[src/rtl/ntt_pkg.sv]
// Shared constants, state encoding and descriptor payload for the NTT butterfly scheduler.
package ntt_pkg;

    localparam int unsigned NTT_N      = 256;
    localparam int unsigned NTT_LOG_N  = 8;
    localparam int unsigned NTT_AW     = NTT_LOG_N;
    localparam int unsigned NTT_WB_LAT = 2;
    localparam int unsigned TOTAL_BF   = (NTT_N / 2) * NTT_LOG_N;

    typedef enum logic [1:0] {
        IDLE   = 2'd0,
        ISSUE  = 2'd1,
        BUBBLE = 2'd2,
        DRAIN  = 2'd3
    } ntt_state_e;

    typedef struct packed {
        logic [NTT_AW-1:0]    addr_x;
        logic [NTT_AW-1:0]    addr_y;
        logic [NTT_AW-1:0]    tf_addr;
        logic [NTT_LOG_N-1:0] stage;
        logic                 last_issue;
    } bf_desc_t;

endpackage

[src/rtl/ntt_sched_if.sv]
// Control and descriptor bus between the NTT FSM/datapath and the butterfly scheduler.
interface ntt_sched_if
    import ntt_pkg::*;
#(
    parameter int unsigned AW    = NTT_AW,
    parameter int unsigned LOG_N = NTT_LOG_N
);
    logic             start;
    logic             busy;
    logic             done;
    logic             bf_valid;
    logic             bf_ready;
    logic [AW-1:0]    addr_x;
    logic [AW-1:0]    addr_y;
    logic [AW-1:0]    tf_addr;
    logic [LOG_N-1:0] stage;
    logic             last_issue;

    modport master (
        input  start, bf_ready,
        output busy, done, bf_valid, addr_x, addr_y, tf_addr, stage, last_issue
    );

    modport slave (
        output start, bf_ready,
        input  busy, done, bf_valid, addr_x, addr_y, tf_addr, stage, last_issue
    );
endinterface

[src/rtl/ntt_idx_step.sv]
// Combinational next-index step for the (stage, block, j) walk of the Cooley-Tukey schedule.
module ntt_idx_step
    import ntt_pkg::*;
#(
    parameter int unsigned N  = NTT_N,
    parameter int unsigned AW = NTT_AW
) (
    input  logic [AW-1:0] j,
    input  logic [AW-1:0] start_ix,
    input  logic [AW:0]   len,
    input  logic [AW-1:0] m,
    output logic [AW-1:0] j_nxt_c,
    output logic [AW-1:0] start_ix_nxt_c,
    output logic [AW:0]   len_nxt_c,
    output logic [AW-1:0] m_nxt_c,
    output logic          end_of_block_c,
    output logic          end_of_stage_c,
    output logic          end_of_transform_c
);
    localparam int unsigned LW = AW + 1;

    logic [LW-1:0] j_inc;
    logic [LW-1:0] blk_end;
    logic [LW-1:0] next_start;
    logic          more_blocks;

    // All block-boundary arithmetic is carried at AW+1 bits so start_ix+2*len == N does not wrap.
    always_comb begin
        j_inc              = LW'(j) + LW'(1);
        blk_end            = LW'(start_ix) + len;
        next_start         = LW'(start_ix) + (len << 1);
        more_blocks        = next_start < LW'(N);
        end_of_block_c     = !(j_inc < blk_end);
        end_of_stage_c     = end_of_block_c && !more_blocks;
        end_of_transform_c = end_of_stage_c && (len == LW'(1));
        j_nxt_c            = j + AW'(1);
        start_ix_nxt_c     = start_ix;
        len_nxt_c          = len;
        m_nxt_c            = m;
        if (end_of_block_c) begin
            m_nxt_c = m + AW'(1);
            if (more_blocks) begin
                j_nxt_c        = AW'(next_start);
                start_ix_nxt_c = AW'(next_start);
            end else begin
                j_nxt_c        = '0;
                start_ix_nxt_c = '0;
                len_nxt_c      = len >> 1;
            end
        end
    end
endmodule

[src/rtl/ntt_sched.sv]
// Butterfly schedule controller: issues (x, y, twiddle) descriptors with write-back bubbles between stages.
module ntt_sched
    import ntt_pkg::*;
#(
    parameter int unsigned N      = NTT_N,
    parameter int unsigned LOG_N  = NTT_LOG_N,
    parameter int unsigned AW     = NTT_AW,
    parameter int unsigned WB_LAT = NTT_WB_LAT
) (
    input  logic         clk,
    input  logic         rst,
    ntt_sched_if.master  bus
);
    localparam int unsigned LW         = AW + 1;
    localparam int unsigned SW         = LOG_N;
    localparam int unsigned DW         = 3;
    localparam int unsigned DRAIN_INIT = (WB_LAT > 0) ? WB_LAT - 1 : 0;

    ntt_state_e    state;
    logic [AW-1:0] j;
    logic [AW-1:0] start_ix;
    logic [AW-1:0] m;
    logic [LW-1:0] len;
    logic [DW-1:0] drain;

    logic [AW-1:0] j_nxt_c;
    logic [AW-1:0] start_ix_nxt_c;
    logic [LW-1:0] len_nxt_c;
    logic [AW-1:0] m_nxt_c;
    logic          end_of_block_c;
    logic          end_of_stage_c;
    logic          end_of_transform_c;

    ntt_idx_step #(.N(N), .AW(AW)) u_step (
        .j                  (j),
        .start_ix           (start_ix),
        .len                (len),
        .m                  (m),
        .j_nxt_c            (j_nxt_c),
        .start_ix_nxt_c     (start_ix_nxt_c),
        .len_nxt_c          (len_nxt_c),
        .m_nxt_c            (m_nxt_c),
        .end_of_block_c     (end_of_block_c),
        .end_of_stage_c     (end_of_stage_c),
        .end_of_transform_c (end_of_transform_c)
    );

    // Descriptor outputs are loaded together with the index registers so they hold across stalls.
    always_ff @(posedge clk) begin
        if (rst) begin
            state          <= IDLE;
            j              <= '0;
            start_ix       <= '0;
            m              <= '0;
            len            <= '0;
            drain          <= '0;
            bus.busy       <= 1'b0;
            bus.done       <= 1'b0;
            bus.bf_valid   <= 1'b0;
            bus.last_issue <= 1'b0;
            bus.addr_x     <= '0;
            bus.addr_y     <= '0;
            bus.tf_addr    <= '0;
            bus.stage      <= '0;
        end else begin
            bus.done <= 1'b0;
            unique case (state)
                IDLE: begin
                    if (bus.start && !bus.done) begin
                        len            <= LW'(N / 2);
                        start_ix       <= '0;
                        j              <= '0;
                        m              <= '0;
                        bus.stage      <= '0;
                        bus.addr_x     <= '0;
                        bus.addr_y     <= AW'(N / 2);
                        bus.tf_addr    <= AW'(1);
                        bus.bf_valid   <= 1'b1;
                        bus.last_issue <= 1'b0;
                        bus.busy       <= 1'b1;
                        state          <= ISSUE;
                    end
                end
                ISSUE: begin
                    if (bus.bf_valid && bus.bf_ready) begin
                        j        <= j_nxt_c;
                        start_ix <= start_ix_nxt_c;
                        len      <= len_nxt_c;
                        if (end_of_block_c) begin
                            m <= m_nxt_c;
                        end
                        if (!end_of_stage_c) begin
                            bus.addr_x     <= j_nxt_c;
                            bus.addr_y     <= AW'(LW'(j_nxt_c) + len);
                            bus.tf_addr    <= m_nxt_c + AW'(1);
                            bus.last_issue <= (bus.stage == SW'(LOG_N - 1)) && (j_nxt_c == AW'(N - 2));
                        end else if (!end_of_transform_c) begin
                            if (WB_LAT == 0) begin
                                bus.stage   <= bus.stage + SW'(1);
                                bus.addr_x  <= '0;
                                bus.addr_y  <= AW'(len_nxt_c);
                                bus.tf_addr <= m_nxt_c + AW'(1);
                            end else begin
                                bus.bf_valid <= 1'b0;
                                drain        <= DW'(DRAIN_INIT);
                                state        <= BUBBLE;
                            end
                        end else begin
                            bus.bf_valid   <= 1'b0;
                            bus.last_issue <= 1'b0;
                            if (WB_LAT == 0) begin
                                bus.done <= 1'b1;
                                bus.busy <= 1'b0;
                                state    <= IDLE;
                            end else begin
                                drain <= DW'(DRAIN_INIT);
                                state <= DRAIN;
                            end
                        end
                    end
                end
                BUBBLE: begin
                    if (drain == '0) begin
                        bus.stage    <= bus.stage + SW'(1);
                        bus.addr_x   <= j;
                        bus.addr_y   <= AW'(LW'(j) + len);
                        bus.tf_addr  <= m + AW'(1);
                        bus.bf_valid <= 1'b1;
                        state        <= ISSUE;
                    end else begin
                        drain <= drain - DW'(1);
                    end
                end
                DRAIN: begin
                    if (drain == '0) begin
                        bus.done <= 1'b1;
                        bus.busy <= 1'b0;
                        state    <= IDLE;
                    end else begin
                        drain <= drain - DW'(1);
                    end
                end
            endcase
        end
    end
endmodule

[src/flat_wrapper.sv]
// flat-port wrapper written by rule: the top's interface ports become plain ports
module ntt_sched_flat import ntt_pkg::*;
#(
    parameter int unsigned N      = NTT_N,
    parameter int unsigned LOG_N  = NTT_LOG_N,
    parameter int unsigned AW     = NTT_AW,
    parameter int unsigned WB_LAT = NTT_WB_LAT
)
  (clk, rst, bus_start, bus_bf_ready, bus_busy, bus_done, bus_bf_valid, bus_addr_x, bus_addr_y, bus_tf_addr, bus_stage, bus_last_issue);
  ntt_sched_if #(.AW(AW), .LOG_N(LOG_N)) bus_i ();
  input  logic clk;
  input  logic rst;
  input wire logic [$bits(bus_i.start)-1:0] bus_start;
  input wire logic [$bits(bus_i.bf_ready)-1:0] bus_bf_ready;
  output wire logic [$bits(bus_i.busy)-1:0] bus_busy;
  output wire logic [$bits(bus_i.done)-1:0] bus_done;
  output wire logic [$bits(bus_i.bf_valid)-1:0] bus_bf_valid;
  output wire logic [$bits(bus_i.addr_x)-1:0] bus_addr_x;
  output wire logic [$bits(bus_i.addr_y)-1:0] bus_addr_y;
  output wire logic [$bits(bus_i.tf_addr)-1:0] bus_tf_addr;
  output wire logic [$bits(bus_i.stage)-1:0] bus_stage;
  output wire logic [$bits(bus_i.last_issue)-1:0] bus_last_issue;
  assign bus_i.start = bus_start;
  assign bus_i.bf_ready = bus_bf_ready;
  assign bus_busy = bus_i.busy;
  assign bus_done = bus_i.done;
  assign bus_bf_valid = bus_i.bf_valid;
  assign bus_addr_x = bus_i.addr_x;
  assign bus_addr_y = bus_i.addr_y;
  assign bus_tf_addr = bus_i.tf_addr;
  assign bus_stage = bus_i.stage;
  assign bus_last_issue = bus_i.last_issue;
  ntt_sched #(.N(N), .LOG_N(LOG_N), .AW(AW), .WB_LAT(WB_LAT)) u_core (.clk(clk), .rst(rst), .bus(bus_i));
endmodule
[config.mk]
export PLATFORM = asap7
export DESIGN_NAME = ntt_sched_flat
export DESIGN_NICKNAME = d
export VERILOG_FILES = /design/src/rtl/ntt_pkg.sv /design/src/rtl/ntt_sched_if.sv /design/src/rtl/ntt_idx_step.sv /design/src/rtl/ntt_sched.sv /design/src/flat_wrapper.sv
export SDC_FILE = /design/constraint.sdc
export NUM_CORES = 1
export LEC_CHECK = 0
export ABC_AREA = 1
export BUFFER_PORTS_ARGS = -buffer_cell BUFx3_ASAP7_75t_R
export CAP_MARGIN = 20
export CORE_MARGIN = 2
export CORE_UTILIZATION = 38
export CORNER = BC
export DETAILED_ROUTE_END_ITERATION = 8
export PLACE_DENSITY = 0.53
export SLEW_MARGIN = 10
export SYNTH_ARGS = -nofsm -noshare
export SYNTH_HDL_FRONTEND = slang
export SYNTH_SLANG_ARGS = --single-unit
[constraint.sdc]
# times in ps, capacitances in fF
create_clock -name clk -period 1360 [get_ports clk]
set_input_delay 68 -clock clk [delete_from_list [all_inputs] [get_ports clk]]
set_output_delay 68 -clock clk [all_outputs]
set_load 0.5 [all_outputs]
== Yosys cells after proc, flatten, opt, wreduce, memory -nomap -nowiden ==
Cells that the tools add are included.

* Word-level logic and storage cells: 127
* Input bits: 4
* Bits in registers: 74
* Output and inout port bits: 36

* $add $sub $neg: 10
* Reduce and logical (&&, ||, !) cells: 27
* Equal/unequal tests: 16
* Mux-type cells: 57
* Bitwise operators: 1
* $lt $le $gt $ge: 2

{| class="wikitable"
|+ Operators with widths
! kind !! count
|-
| $mux 8 || 21
|-
| $pmux 8 s3 || 3
|-
| $pmux 8 s2 || 4
|-
| $mux 9 || 4
|-
| $add 8x1->8 const B || 4
|-
| $reduce_and 5->1 || 4
|-
| $add 8x9->9 || 2
|-
| $pmux 9 s2 || 1
|-
| $add 8x8->8 || 2
|-
| $reduce_and 4->1 || 3
|-
| $mux 1 || 11
|-
| $mux 2 || 5
|-
| $ne 2x1->1 const B || 5
|-
| $add 8x1->9 const B || 1
|-
| $eq 9x1->1 const B || 1
|-
| $lt 9x9->1 || 1
|-
| $lt 9x9->1 const B || 1
|-
| $mux 3 || 3
|-
| $reduce_and 3->1 || 3
|-
| $eq 8x3->1 const B || 1
|-
| $eq 8x8->1 const B || 1
|-
| $ne 2x2->1 const B || 4
|-
| $pmux 2 s4 || 1
|-
| $reduce_bool 2->1 || 4
|-
| 14 further kinds || 23
|}

== Logic depth before layout (Yosys ltp) ==
Gate-level depths: netlist of run 1.

* Depth after elaboration: 9
* Mapped depth: 25
* Gate-level depth less buffers: 23

== Modules after synthesis ==
From an unflattened synthesis of run 1, not the netlist that was laid out.

* Cell total of the unflattened synthesis: 820
* Area total of the unflattened synthesis: 91.927 um^2

{| class="wikitable"
|+ By module, submodules not included
! module !! sequential area each (um^2) !! instances !! area each (um^2) !! cells an instance
|-
| ntt_sched || 21.578 || 1 || 62.111 || 529
|-
| ntt_idx_step || 0.000 || 1 || 29.816 || 291
|}

== Worst setup path before layout of run 1 ==
OpenSTA, ideal clock, no wires.

* Kind: register to register
* Start point: register u_core.start_ix[1]
* End point: register u_core.bus.addr_y[7] (netlist name)
* Data arrival time: 435.7 ps
* Period minus slack after synthesis: 451.1 ps
* Stages on the path, launching flop included: 23
* Path buffers: 1
* Path slack: 908.9 ps
* Data required time: 1344.6 ps
* Cell sequence: DFFHQNx1 > BUFx2 > INVx1 > NAND2x1 > FAx1 > AO22x1 > OA22x2 > FAx1 > FAx1 > INVx1 > FAx1 > XNOR2x2 > INVx1 > AND2x2 > NAND2x1 > NAND2x1 > AO21x1 > XOR2x2 > NOR2x1 > AOI21x1 > OAI21x1 > OR2x2 > AOI21x1

* Cells in the longest elaborated chain, start to end: 8
* Elaborated cells on any way between the ends: 15
* Those cells by class: add/sub: 3; order compare: 2; eq/ne: 1; mux: 5; reduce/logical: 4

{| class="wikitable"
|+ RTL lines
! item !! line !! RTL
|-
| start, declared || ntt_sched.sv:21 || <nowiki>logic [AW-1:0] start_ix;</nowiki>
|-
| start signal, assigned || ntt_sched.sv:87 || <nowiki>start_ix <= start_ix_nxt_c;</nowiki>
|-
| $add 8x9->9 || ntt_idx_step.sv:31 || <nowiki>next_start = LW'(start_ix) + (len << 1);</nowiki>
|-
| $lt 9x9->1 || ntt_idx_step.sv:32 || <nowiki>more_blocks = next_start < LW'(N);</nowiki>
|-
| $mux 8 || ntt_idx_step.sv:42 || <nowiki>if (more_blocks) begin</nowiki>
|-
| $mux 8 || ntt_idx_step.sv:40 || <nowiki>if (end_of_block_c) begin</nowiki>
|-
| $add 8x8->8 || ntt_sched.sv:94 || <nowiki>bus.addr_y <= AW'(LW'(j_nxt_c) + len);</nowiki>
|-
| $mux 8 || ntt_sched.sv:92 || <nowiki>if (!end_of_stage_c) begin</nowiki>
|-
| $mux 8 || ntt_sched.sv:85 || <nowiki>if (bus.bf_valid && bus.bf_ready) begin</nowiki>
|-
| $pmux 8 s3 || ntt_sched.sv:67 || <nowiki>unique case (state)</nowiki>
|}

Several ways; a longest one is shown, not always the timed one. The select of a mux whose other input is x is not followed.
A chain may end at the register's enable or synchronous reset.

== Worst setup path in the final report of run 1 ==
* Start point: register u_core.len[0]
* End point: register u_core.bus.addr_y[2] (netlist name)

* Cells in the longest elaborated chain, start to end: 8
* Elaborated cells on any way between the ends: 17
* Those cells by class: add/sub: 4; order compare: 2; eq/ne: 1; mux: 6; reduce/logical: 4

{| class="wikitable"
|+ RTL lines
! item !! line !! RTL
|-
| start, declared || ntt_sched.sv:23 || <nowiki>logic [LW-1:0] len;</nowiki>
|-
| start signal, assigned || ntt_sched.sv:70 || <nowiki>len <= LW'(N / 2);</nowiki>
|-
| start signal, assigned || ntt_sched.sv:88 || <nowiki>len <= len_nxt_c;</nowiki>
|-
| $add 8x9->9 || ntt_idx_step.sv:31 ||
|-
| $lt 9x9->1 || ntt_idx_step.sv:32 ||
|-
| $mux 8 || ntt_idx_step.sv:42 ||
|-
| $mux 8 || ntt_idx_step.sv:40 ||
|-
| $add 8x8->8 || ntt_sched.sv:94 ||
|-
| $mux 8 || ntt_sched.sv:92 ||
|-
| $mux 8 || ntt_sched.sv:85 ||
|-
| $pmux 8 s3 || ntt_sched.sv:67 ||
|}

Several ways; a longest one is shown, not always the timed one. The select of a mux whose other input is x is not followed.

==> results of run 1 <==
==> cells by family after synthesis <==
kind of cell | synth area share, %
and+or+nand+nor | 29.6
AOI/OAI and AO/OA | 27.6
buffers and inverters | 10.5
DFF | 24.5
xor gates and xnor gates | 5.90
adders and majority gates | 1.95
==> sequential cells by signal (all words and copies together), names as in the netlist <==
signal and count:
u_core.bus.last_issue 1, u_core.bus.bf_valid 1, u_core.drain 3, u_core.bus.busy 1, u_core.m 8, u_core.state 2
u_core.bus.stage 8, u_core.len 8, u_core.j 8, u_core.bus.tf_addr 8, u_core.start_ix 8, u_core.bus.done 1
u_core.bus.addr_x 8, u_core.bus.addr_y 8
==> layer usage <==
metal	global-route usage, %	up-vias	wire length [µm]
M2	15.7	3519	822
M7	0	-	0
M3	13.4	300	990
M1	-	2517	-
M5	1.25	0	34
M4	1.83	34	151
M6	0	0	0
==> synth_stat cells <==
master,instances
AO21x1,45
NAND2x2,7
NOR3x1,1
BUFx4f,1
DFFHQNx1,73
NAND3x1,13
OA21x2,25
OR4x1,3
AND5x1,1
NAND2x1,88
NOR2x1,66
AOI21x1,55
AO22x1,9
AOI22x1,1
OA22x2,1
OAI21x1,37
AOI221x1,3
BUFx6f,5
AO221x1,1
BUFx2,23
NOR2x2,6
MAJx2,2
OAI22x1,3
XNOR2x2,8
AO32x1,14
INVx1,138
BUFx3,4
AND4x1,1
FAx1,7
INVx2,2
AOI211x1,7
OR2x2,4
INVx3,1
OA211x2,11
AND3x1,28
AND2x2,48
OR5x1,4
OR3x1,1
XOR2x2,24
==> power by group <==
part           leakage (nW)  internal [mW]  total, mW  switching [mW]
registers              11.9         0.0914     0.0971         0.00576
logic                  46.7         0.0343     0.0846          0.0502
clock network          1.91         0.0388     0.0721          0.0333
==> area by class of cell <==
cell class,count,area (µm²),share of cell area (%)
multi-input cells,524,56.5,60.3
flip-flops and latches,73,21.3,22.7
repair buffers,42,4.08,4.35
inverters,141,6.23,6.64
clock inverters,3,0.496,0.529
clock buffers,13,1.94,2.07
well taps,110,3.21,3.42
==> worst min-delay path by stage <==
stage | start | slack [ps] | end
2_1_floorplan | u_core.bus.tf_addr[1] | 39 | u_core.bus.tf_addr[1]
3_3_place_gp | u_core.bus.addr_x[6] | 41 | u_core.bus.addr_x[6]
3_5_place_dp | u_core.bus.addr_x[6] | 40 | u_core.bus.addr_x[6]
4_1_cts | u_core.bus.addr_x[6] | 41 | u_core.bus.addr_x[6]
5_1_grt | u_core.bus.tf_addr[1] | 42 | u_core.bus.tf_addr[1]
6_report | u_core.bus.addr_x[6] | 41 | u_core.bus.addr_x[6]
==> stage by stage <==
| stage | util [%] | cell area [µm²] | std cells |
|---|---|---|---|
| final | 41.9 | 93.8 | 906 |
| after global routing | 41.9 | 93.8 | 906 |
| after CTS | 41.8 | 93.5 | 905 |
| after detailed placement | 40.7 | 91.1 | 889 |
| after global placement | 40.5 | 90.7 | 887 |
| after floorplan | - | 86.9 | 771 |
==> metrics.md, run 1 <==
| Metric | Value |
|---|---|
| Outcome | finished, final reports clean |
| Final clock period utilization by the worst path | between 40% and 50% |
| Synth-to-Final Area Change | 7.88% |
| Setup-violating endpoint count in the final report | 0 |
| Worst slew margin relative to its limit | 49.3% |
| Share of synthesized area occupied by flip-flops and latches | approximately a quarter |
| Slew Viols, Final | 0 |
| Number of nets in the finished design | ~800 |
| Endpoint of the worst register-to-register path | u_core.bus.addr_y[2] |
| First element of the critical path | u_core.len[0] |
| Core footprint | 224 µm² |
| Crit-path slowest cell | INVx1 |
| Launch point of the worst reg-to-reg path | u_core.len[0] |
| Synthesized instance count | 771 |
| Post-detailed-routing wire length | 2000 µm |
| Final weighted congestion in routability-driven placement | 0.561 |
| Max Cap Viol | 0 |
| Worst setup slack after layout | 778 ps |
| Cells resized by post-CTS repair | 0 |
| Root Driver | BUFx4 |
| Proportion of layout cells with a drive suffix above 1 | 24.7% |
| Number of global-route vias before repair | 5900 |
| RSZ-0062 raised after global routing | false |
| Die area | 366 µm² |
| CP Capture Type | flip-flop |
| Number of rows created at floorplan | 55 |
| Largest buffer count on any clock path | 2 |
| Ranking of synthesized cells by area | DFFHQNx1, NAND2x1, AOI21x1 |
| Total power consumption of the routed design | 0.254 mW |
| Timing-limited maximum frequency | 1.72 GHz |
| Cell type with the highest aggregate area in the netlist | DFFHQNx1 |
| Drt wl/cell | between 2 and 2.5 µm |
| Worst-case vdd ir drop | 0.00108 V |
| Mean instance size in the synthesized netlist | 0.113 µm² |
| Commonest non-fill, non-tap cells in the layout | INVx1, NAND2x1, DFFHQNx1 |
| Hold-fix buffer count after cts | 0 |
| Slew at the pin closest to its max-slew limit | 162 ps |
| Critical path data arrival time | around 620 ps |
| Largest net degree at the start of global routing | 45 |
| Clock transition at the register clock pins on the worst setup and hold paths after CTS | ~18 ps |
| Peak per-stage delay on the critical path | 88 ps |
| Kind of launch point of the worst setup path | flip-flop |
| Category of the most critical setup path | flip-flop to flip-flop |
| Total setup buffers inserted after CTS | 0 |
| Remaining global-route overflow | 0 |
| Overall die width | between 15 and 20 µm |
| N_diodes | 0 |
| First-pass GRT wire length | a little over 3000 µm |
| Cell family contributing the most delay on the critical path | simple AND/OR/NAND/NOR gates |
| Synth Net Count | roughly 780 |
| DRC | 0 |
| Worst path buffer plus inverter count | 4 |
| Combined area of all synthesized cells | approximately 87 µm² |
| Setup total negative slack | 0 ps |
| Initial standard-cell utilization of the core | 38.9% |
| Required @ worst endpoint | 1401 ps |
| Critical path capture point | u_core.bus.addr_y[2] |
| Final clock skew | 3.53 ps |
| Number of stages on the worst setup path | 17 |
| Detailed-routing iteration count for the pre-antenna-repair pass | 4 |
| Maximum fanout count along the critical path | 20 |
| Final Hold Fails | 0 |
| Clock sink count | 73 |
| Count of input and output buffers | 39 |
| Worst hold path cell count | 1 |
| Power density normalized to cell area | approximately 2700 nW/µm² |
| Warnings from Yosys | 1 |
| Via density per instance | 7.03 |
| Fillcell total | 1151 |
| Number of synthesized register bits | between 70 and 80 |
| Area share of the leading cell type in the synthesized netlist | 24.5% |
| Static Leak | 60.5 nW |
| Drt initial violations | 106 |
| Number of nets with antenna violations after detailed routing | 0 |
| DPL Wire Length | about 1600 µm |
| DIE HEIGHT | 19.1 µm |
| Clock latency on the worst-skew pair | 49 ps |
| Number of unique standard cell types used by synthesis | 39 |
| Cell depth of the worst flop-to-flop path | 17 |
| Critical path cell sequence | NOR2x1 > INVx1 > FAx1 > INVx1 > OAI21x1 > NAND2x1 > OAI21x1 > NAND2x1 > OAI21x1 > INVx1 > NAND2x1 > OAI21x1 > AND3x1 > NOR2x1 > INVx1 > AO21x1 > AND2x2 |
| Leading cell type in the layout, fill and taps excluded | INVx1 |
| Post-route minimum period | 582 ps |
| Clock tree from TritonCTS | built |
| Classification of the worst-slack hold path | flip-flop to flip-flop |
| Post-placement setup slack | 783 ps |
| GRT Resource Usage Total | under 10% |
| Top Ports | 40 |
| Detailed-route via count | 6370 |
| Worst hold margin | about 40 ps |
| Total number of H-tree levels | 3 |
| TritonCTS buffer count | 9 |
| Setup slack on the worst flop-to-flop path | around 780 ps |
Note: power is estimated with default switching activity, not from simulation.
==> inputs of run 2 (changes only) <==
--- a/config.mk
+++ b/config.mk
@@ -12,7 +12,7 @@
 export CORE_UTILIZATION = 38
 export CORNER = BC
 export DETAILED_ROUTE_END_ITERATION = 8
-export PLACE_DENSITY = 0.53
+export PLACE_DENSITY = 0.55
 export SLEW_MARGIN = 10
 export SYNTH_ARGS = -nofsm -noshare
 export SYNTH_HDL_FRONTEND = slang
==> constraint.sdc (replaced) <==
# times in ps, capacitances in fF
create_clock -name clk -period 489 [get_ports clk]
set_input_delay 24.45 -clock clk [delete_from_list [all_inputs] [get_ports clk]]
set_output_delay 24.45 -clock clk [all_outputs]
set_load 0.5 [all_outputs]
==> metrics.md, run 2 (synthesis gave the netlist of run 1 again) <==
| Metric | Value |
|---|---|
| Via density per instance | 6.95 (-1.2%) |
| DIE HEIGHT | 19.1 µm (unchanged) |
| Number of rows created at floorplan | 55 (unchanged) |
| Initial standard-cell utilization of the core | 38.9% (unchanged) |
| Drt wl/cell | 2.19 µm (-0.86%) |
| Hold-fix buffer count after cts | 0 (unchanged) |
| Final instance area | 94.5 µm² (+0.75%) |
| Drt initial violations | 147 (+39%) |
| Clock sink count | 73 (unchanged) |
| Total setup buffers inserted after CTS | 0 (unchanged) |
| Final clock skew | 2.99 ps (-0.537 ps) |
| Net load switching power | 0.244 mW (+170%) |
| DRC | 0 (unchanged) |
| Clock latency on the worst-skew pair | 48 ps (about the same) |
| Synth-to-Final Area Change | 8.69% |
| Detailed-route via count | 6414 (+0.69%) |
| Root Driver | BUFx4 |
| DPL Wire Length | 1590 µm (+2.4%) |
| Sw Share | 36.0% (+0.85 points) |
| Final Hold Fails | 0 (unchanged) |
| Largest net degree at the start of global routing | 45 (unchanged) |
| Clock tree from TritonCTS | built |
| Worst-case vdd ir drop | 0.00205 V (+91%) |
| Classification of the worst-slack hold path | input pin to flip-flop |
| Largest buffer count on any clock path | 2 (unchanged) |
| Leading cell type in the layout, fill and taps excluded | INVx1 |
| M4 Usage GRT | 2.08% (+0.25 points) |
| GRT Resource Usage Total | 6.77% (+0.10 points) |
| Worst hold margin | 3.36 ps (-37.3 ps) |
| Detailed-routing iteration count for the pre-antenna-repair pass | 3 (-1) |
| Cells resized by post-CTS repair | 0 (unchanged) |
| Category of the most critical setup path | flip-flop to flip-flop |
| Post-route minimum period | 468 ps (-113 ps) |
| Relative contribution of combinational cells to total power | 35.3% (+2.0 points) |
| Number of global-route vias before repair | 6200 (+5.1%) |
| Setup-violating endpoint count in the final report | 0 (unchanged) |
| TritonCTS buffer count | 9 (unchanged) |
| Placed instance area | 92.4 µm² (+1.4%) |
| Static Leak | 61.8 nW (+2.1%) |
| Kind of launch point of the worst setup path | flip-flop |
| Worst setup slack after layout | 20.5 ps (-758 ps) |
| M2 usage | 15.4% (-0.25 points) |
| Final weighted congestion in routability-driven placement | 0.590 (+5.1%) |
| Remaining global-route overflow | 0 (unchanged) |
| Relative contribution of the clock network to total power | 24.9% (-3.5 points) |
| Slew Viols, Final | 0 (unchanged) |
| Share of total power in sequential cells | 39.8% (+1.5 points) |
| CP Capture Type | flip-flop |
| Top Ports | 40 (unchanged) |
| Clock transition at the register clock pins on the worst setup and hold paths after CTS | 19 ps (about the same) |
| Worst slew margin relative to its limit | 61.3% (+12 points) |
| RSZ-0062 raised after global routing | false |
| Outcome | finished, final reports clean |
| Setup total negative slack | 0 ps (unchanged) |
| Final clock period utilization by the worst path | 95.8% (+53 points) |
| Commonest non-fill, non-tap cells in the layout | INVx1, NAND2x1, DFFHQNx1 |
| Max Cap Viol | 0 (unchanged) |
| Global routing's busiest layer | M2 |
| Post-detailed-routing wire length | 2020 µm (+1.0%) |
| Core footprint | 224 µm² (unchanged) |
| Die area | 366 µm² (unchanged) |
| N_diodes | 0 (unchanged) |
| Slew at the pin closest to its max-slew limit | 124 ps (-38.4 ps) |
| Critical path data arrival time | 504 ps (-118 ps) |
| Number of nets with antenna violations after detailed routing | 0 (unchanged) |
| Proportion of layout cells with a drive suffix above 1 | 26.3% (+1.6 points) |
| Internal power | 0.434 mW (+160%) |
| Required @ worst endpoint | 525 ps (-876 ps) |
| Grt M3 use | 13.8% (+0.37 points) |
| Post-placement setup slack | 28.1 ps (-755 ps) |
| Power density normalized to cell area | 7180 nW/µm² (+170%) |
| Timing-limited maximum frequency | 2.13 GHz (+24%) |
| Total number of H-tree levels | 3 (unchanged) |
| Overall die width | 19.1 µm (unchanged) |
| Number of nets in the finished design | 819 (+2.1%) |
| First-pass GRT wire length | 3190 µm (+2.4%) |
| Count of input and output buffers | 39 (unchanged) |
| Maximum fanout count along the critical path | 7 (-65%) |
## run 2: layout make-up
type / instances / area, µm²
inverter: 141 / 6.23
multi-input combinational: 524 / 56.5
tap: 110 / 3.21
clock inverter: 3 / 0.248
sequential: 73 / 21.3
clock buffer: 13 / 1.57
fill: 1162 / 129
timing repair buffer: 59 / 5.39
## run 2: per-stage QoR
step	util (%)	cells	total power, mW
after CTS	42.1	922	0.682
after detailed placement	41.3	906	0.519
final	42.2	923	0.678
after floorplan	-	771	0.471
after global routing	42.2	923	0.699
after global placement	41.3	906	0.518
## run 2: power by group through the flow
stage	Sequential (mW)	Clock, mW	Combinational [mW]
5_1_grt	0.271	0.177	0.251
6_report	0.270	0.169	0.239
4_1_cts	0.270	0.171	0.241
2_1_floorplan	0.275	0	0.196
3_3_place_gp	0.279	0	0.239
3_5_place_dp	0.279	0	0.240
## run 2: critical path, stage by stage (launching register included)
cell      delay [ps]
DFFHQNx1          41
INVx1             16
NAND2x1           17
FAx1              22
AO22x1            23
OA22x2            21
FAx1              22
FAx1              21
INVx1             14
FAx1              16
XNOR2x2           32
INVx1             25
NAND3x1           27
AOI21x1           13
OAI21x1           18
INVx1             14
FAx1              26
INVx1             20
NAND3x1           24
NAND2x1           10
AOI21x1           11
NAND2x1           10
AOI21x1           10
## run 2: final timing paths
path                              from  depth (start not counted)  slack, ps                    to
hold / removal                     rst                          2          3  u_core.bus.addr_y[3]
hold reg to reg   u_core.bus.addr_x[1]                          1         40  u_core.bus.addr_x[1]
setup reg to reg         u_core.len[0]                         22         21  u_core.bus.addr_y[6]
setup / recovery         u_core.len[0]                         22         21  u_core.bus.addr_y[6]
## run 2: routing by layer
metal / vias to the layer above / wire, µm
M7: - / 0
M6: 0 / 0
M5: 0 / 46
M4: 49 / 157
M3: 283 / 985
M2: 3532 / 830
M1: 2550 / -
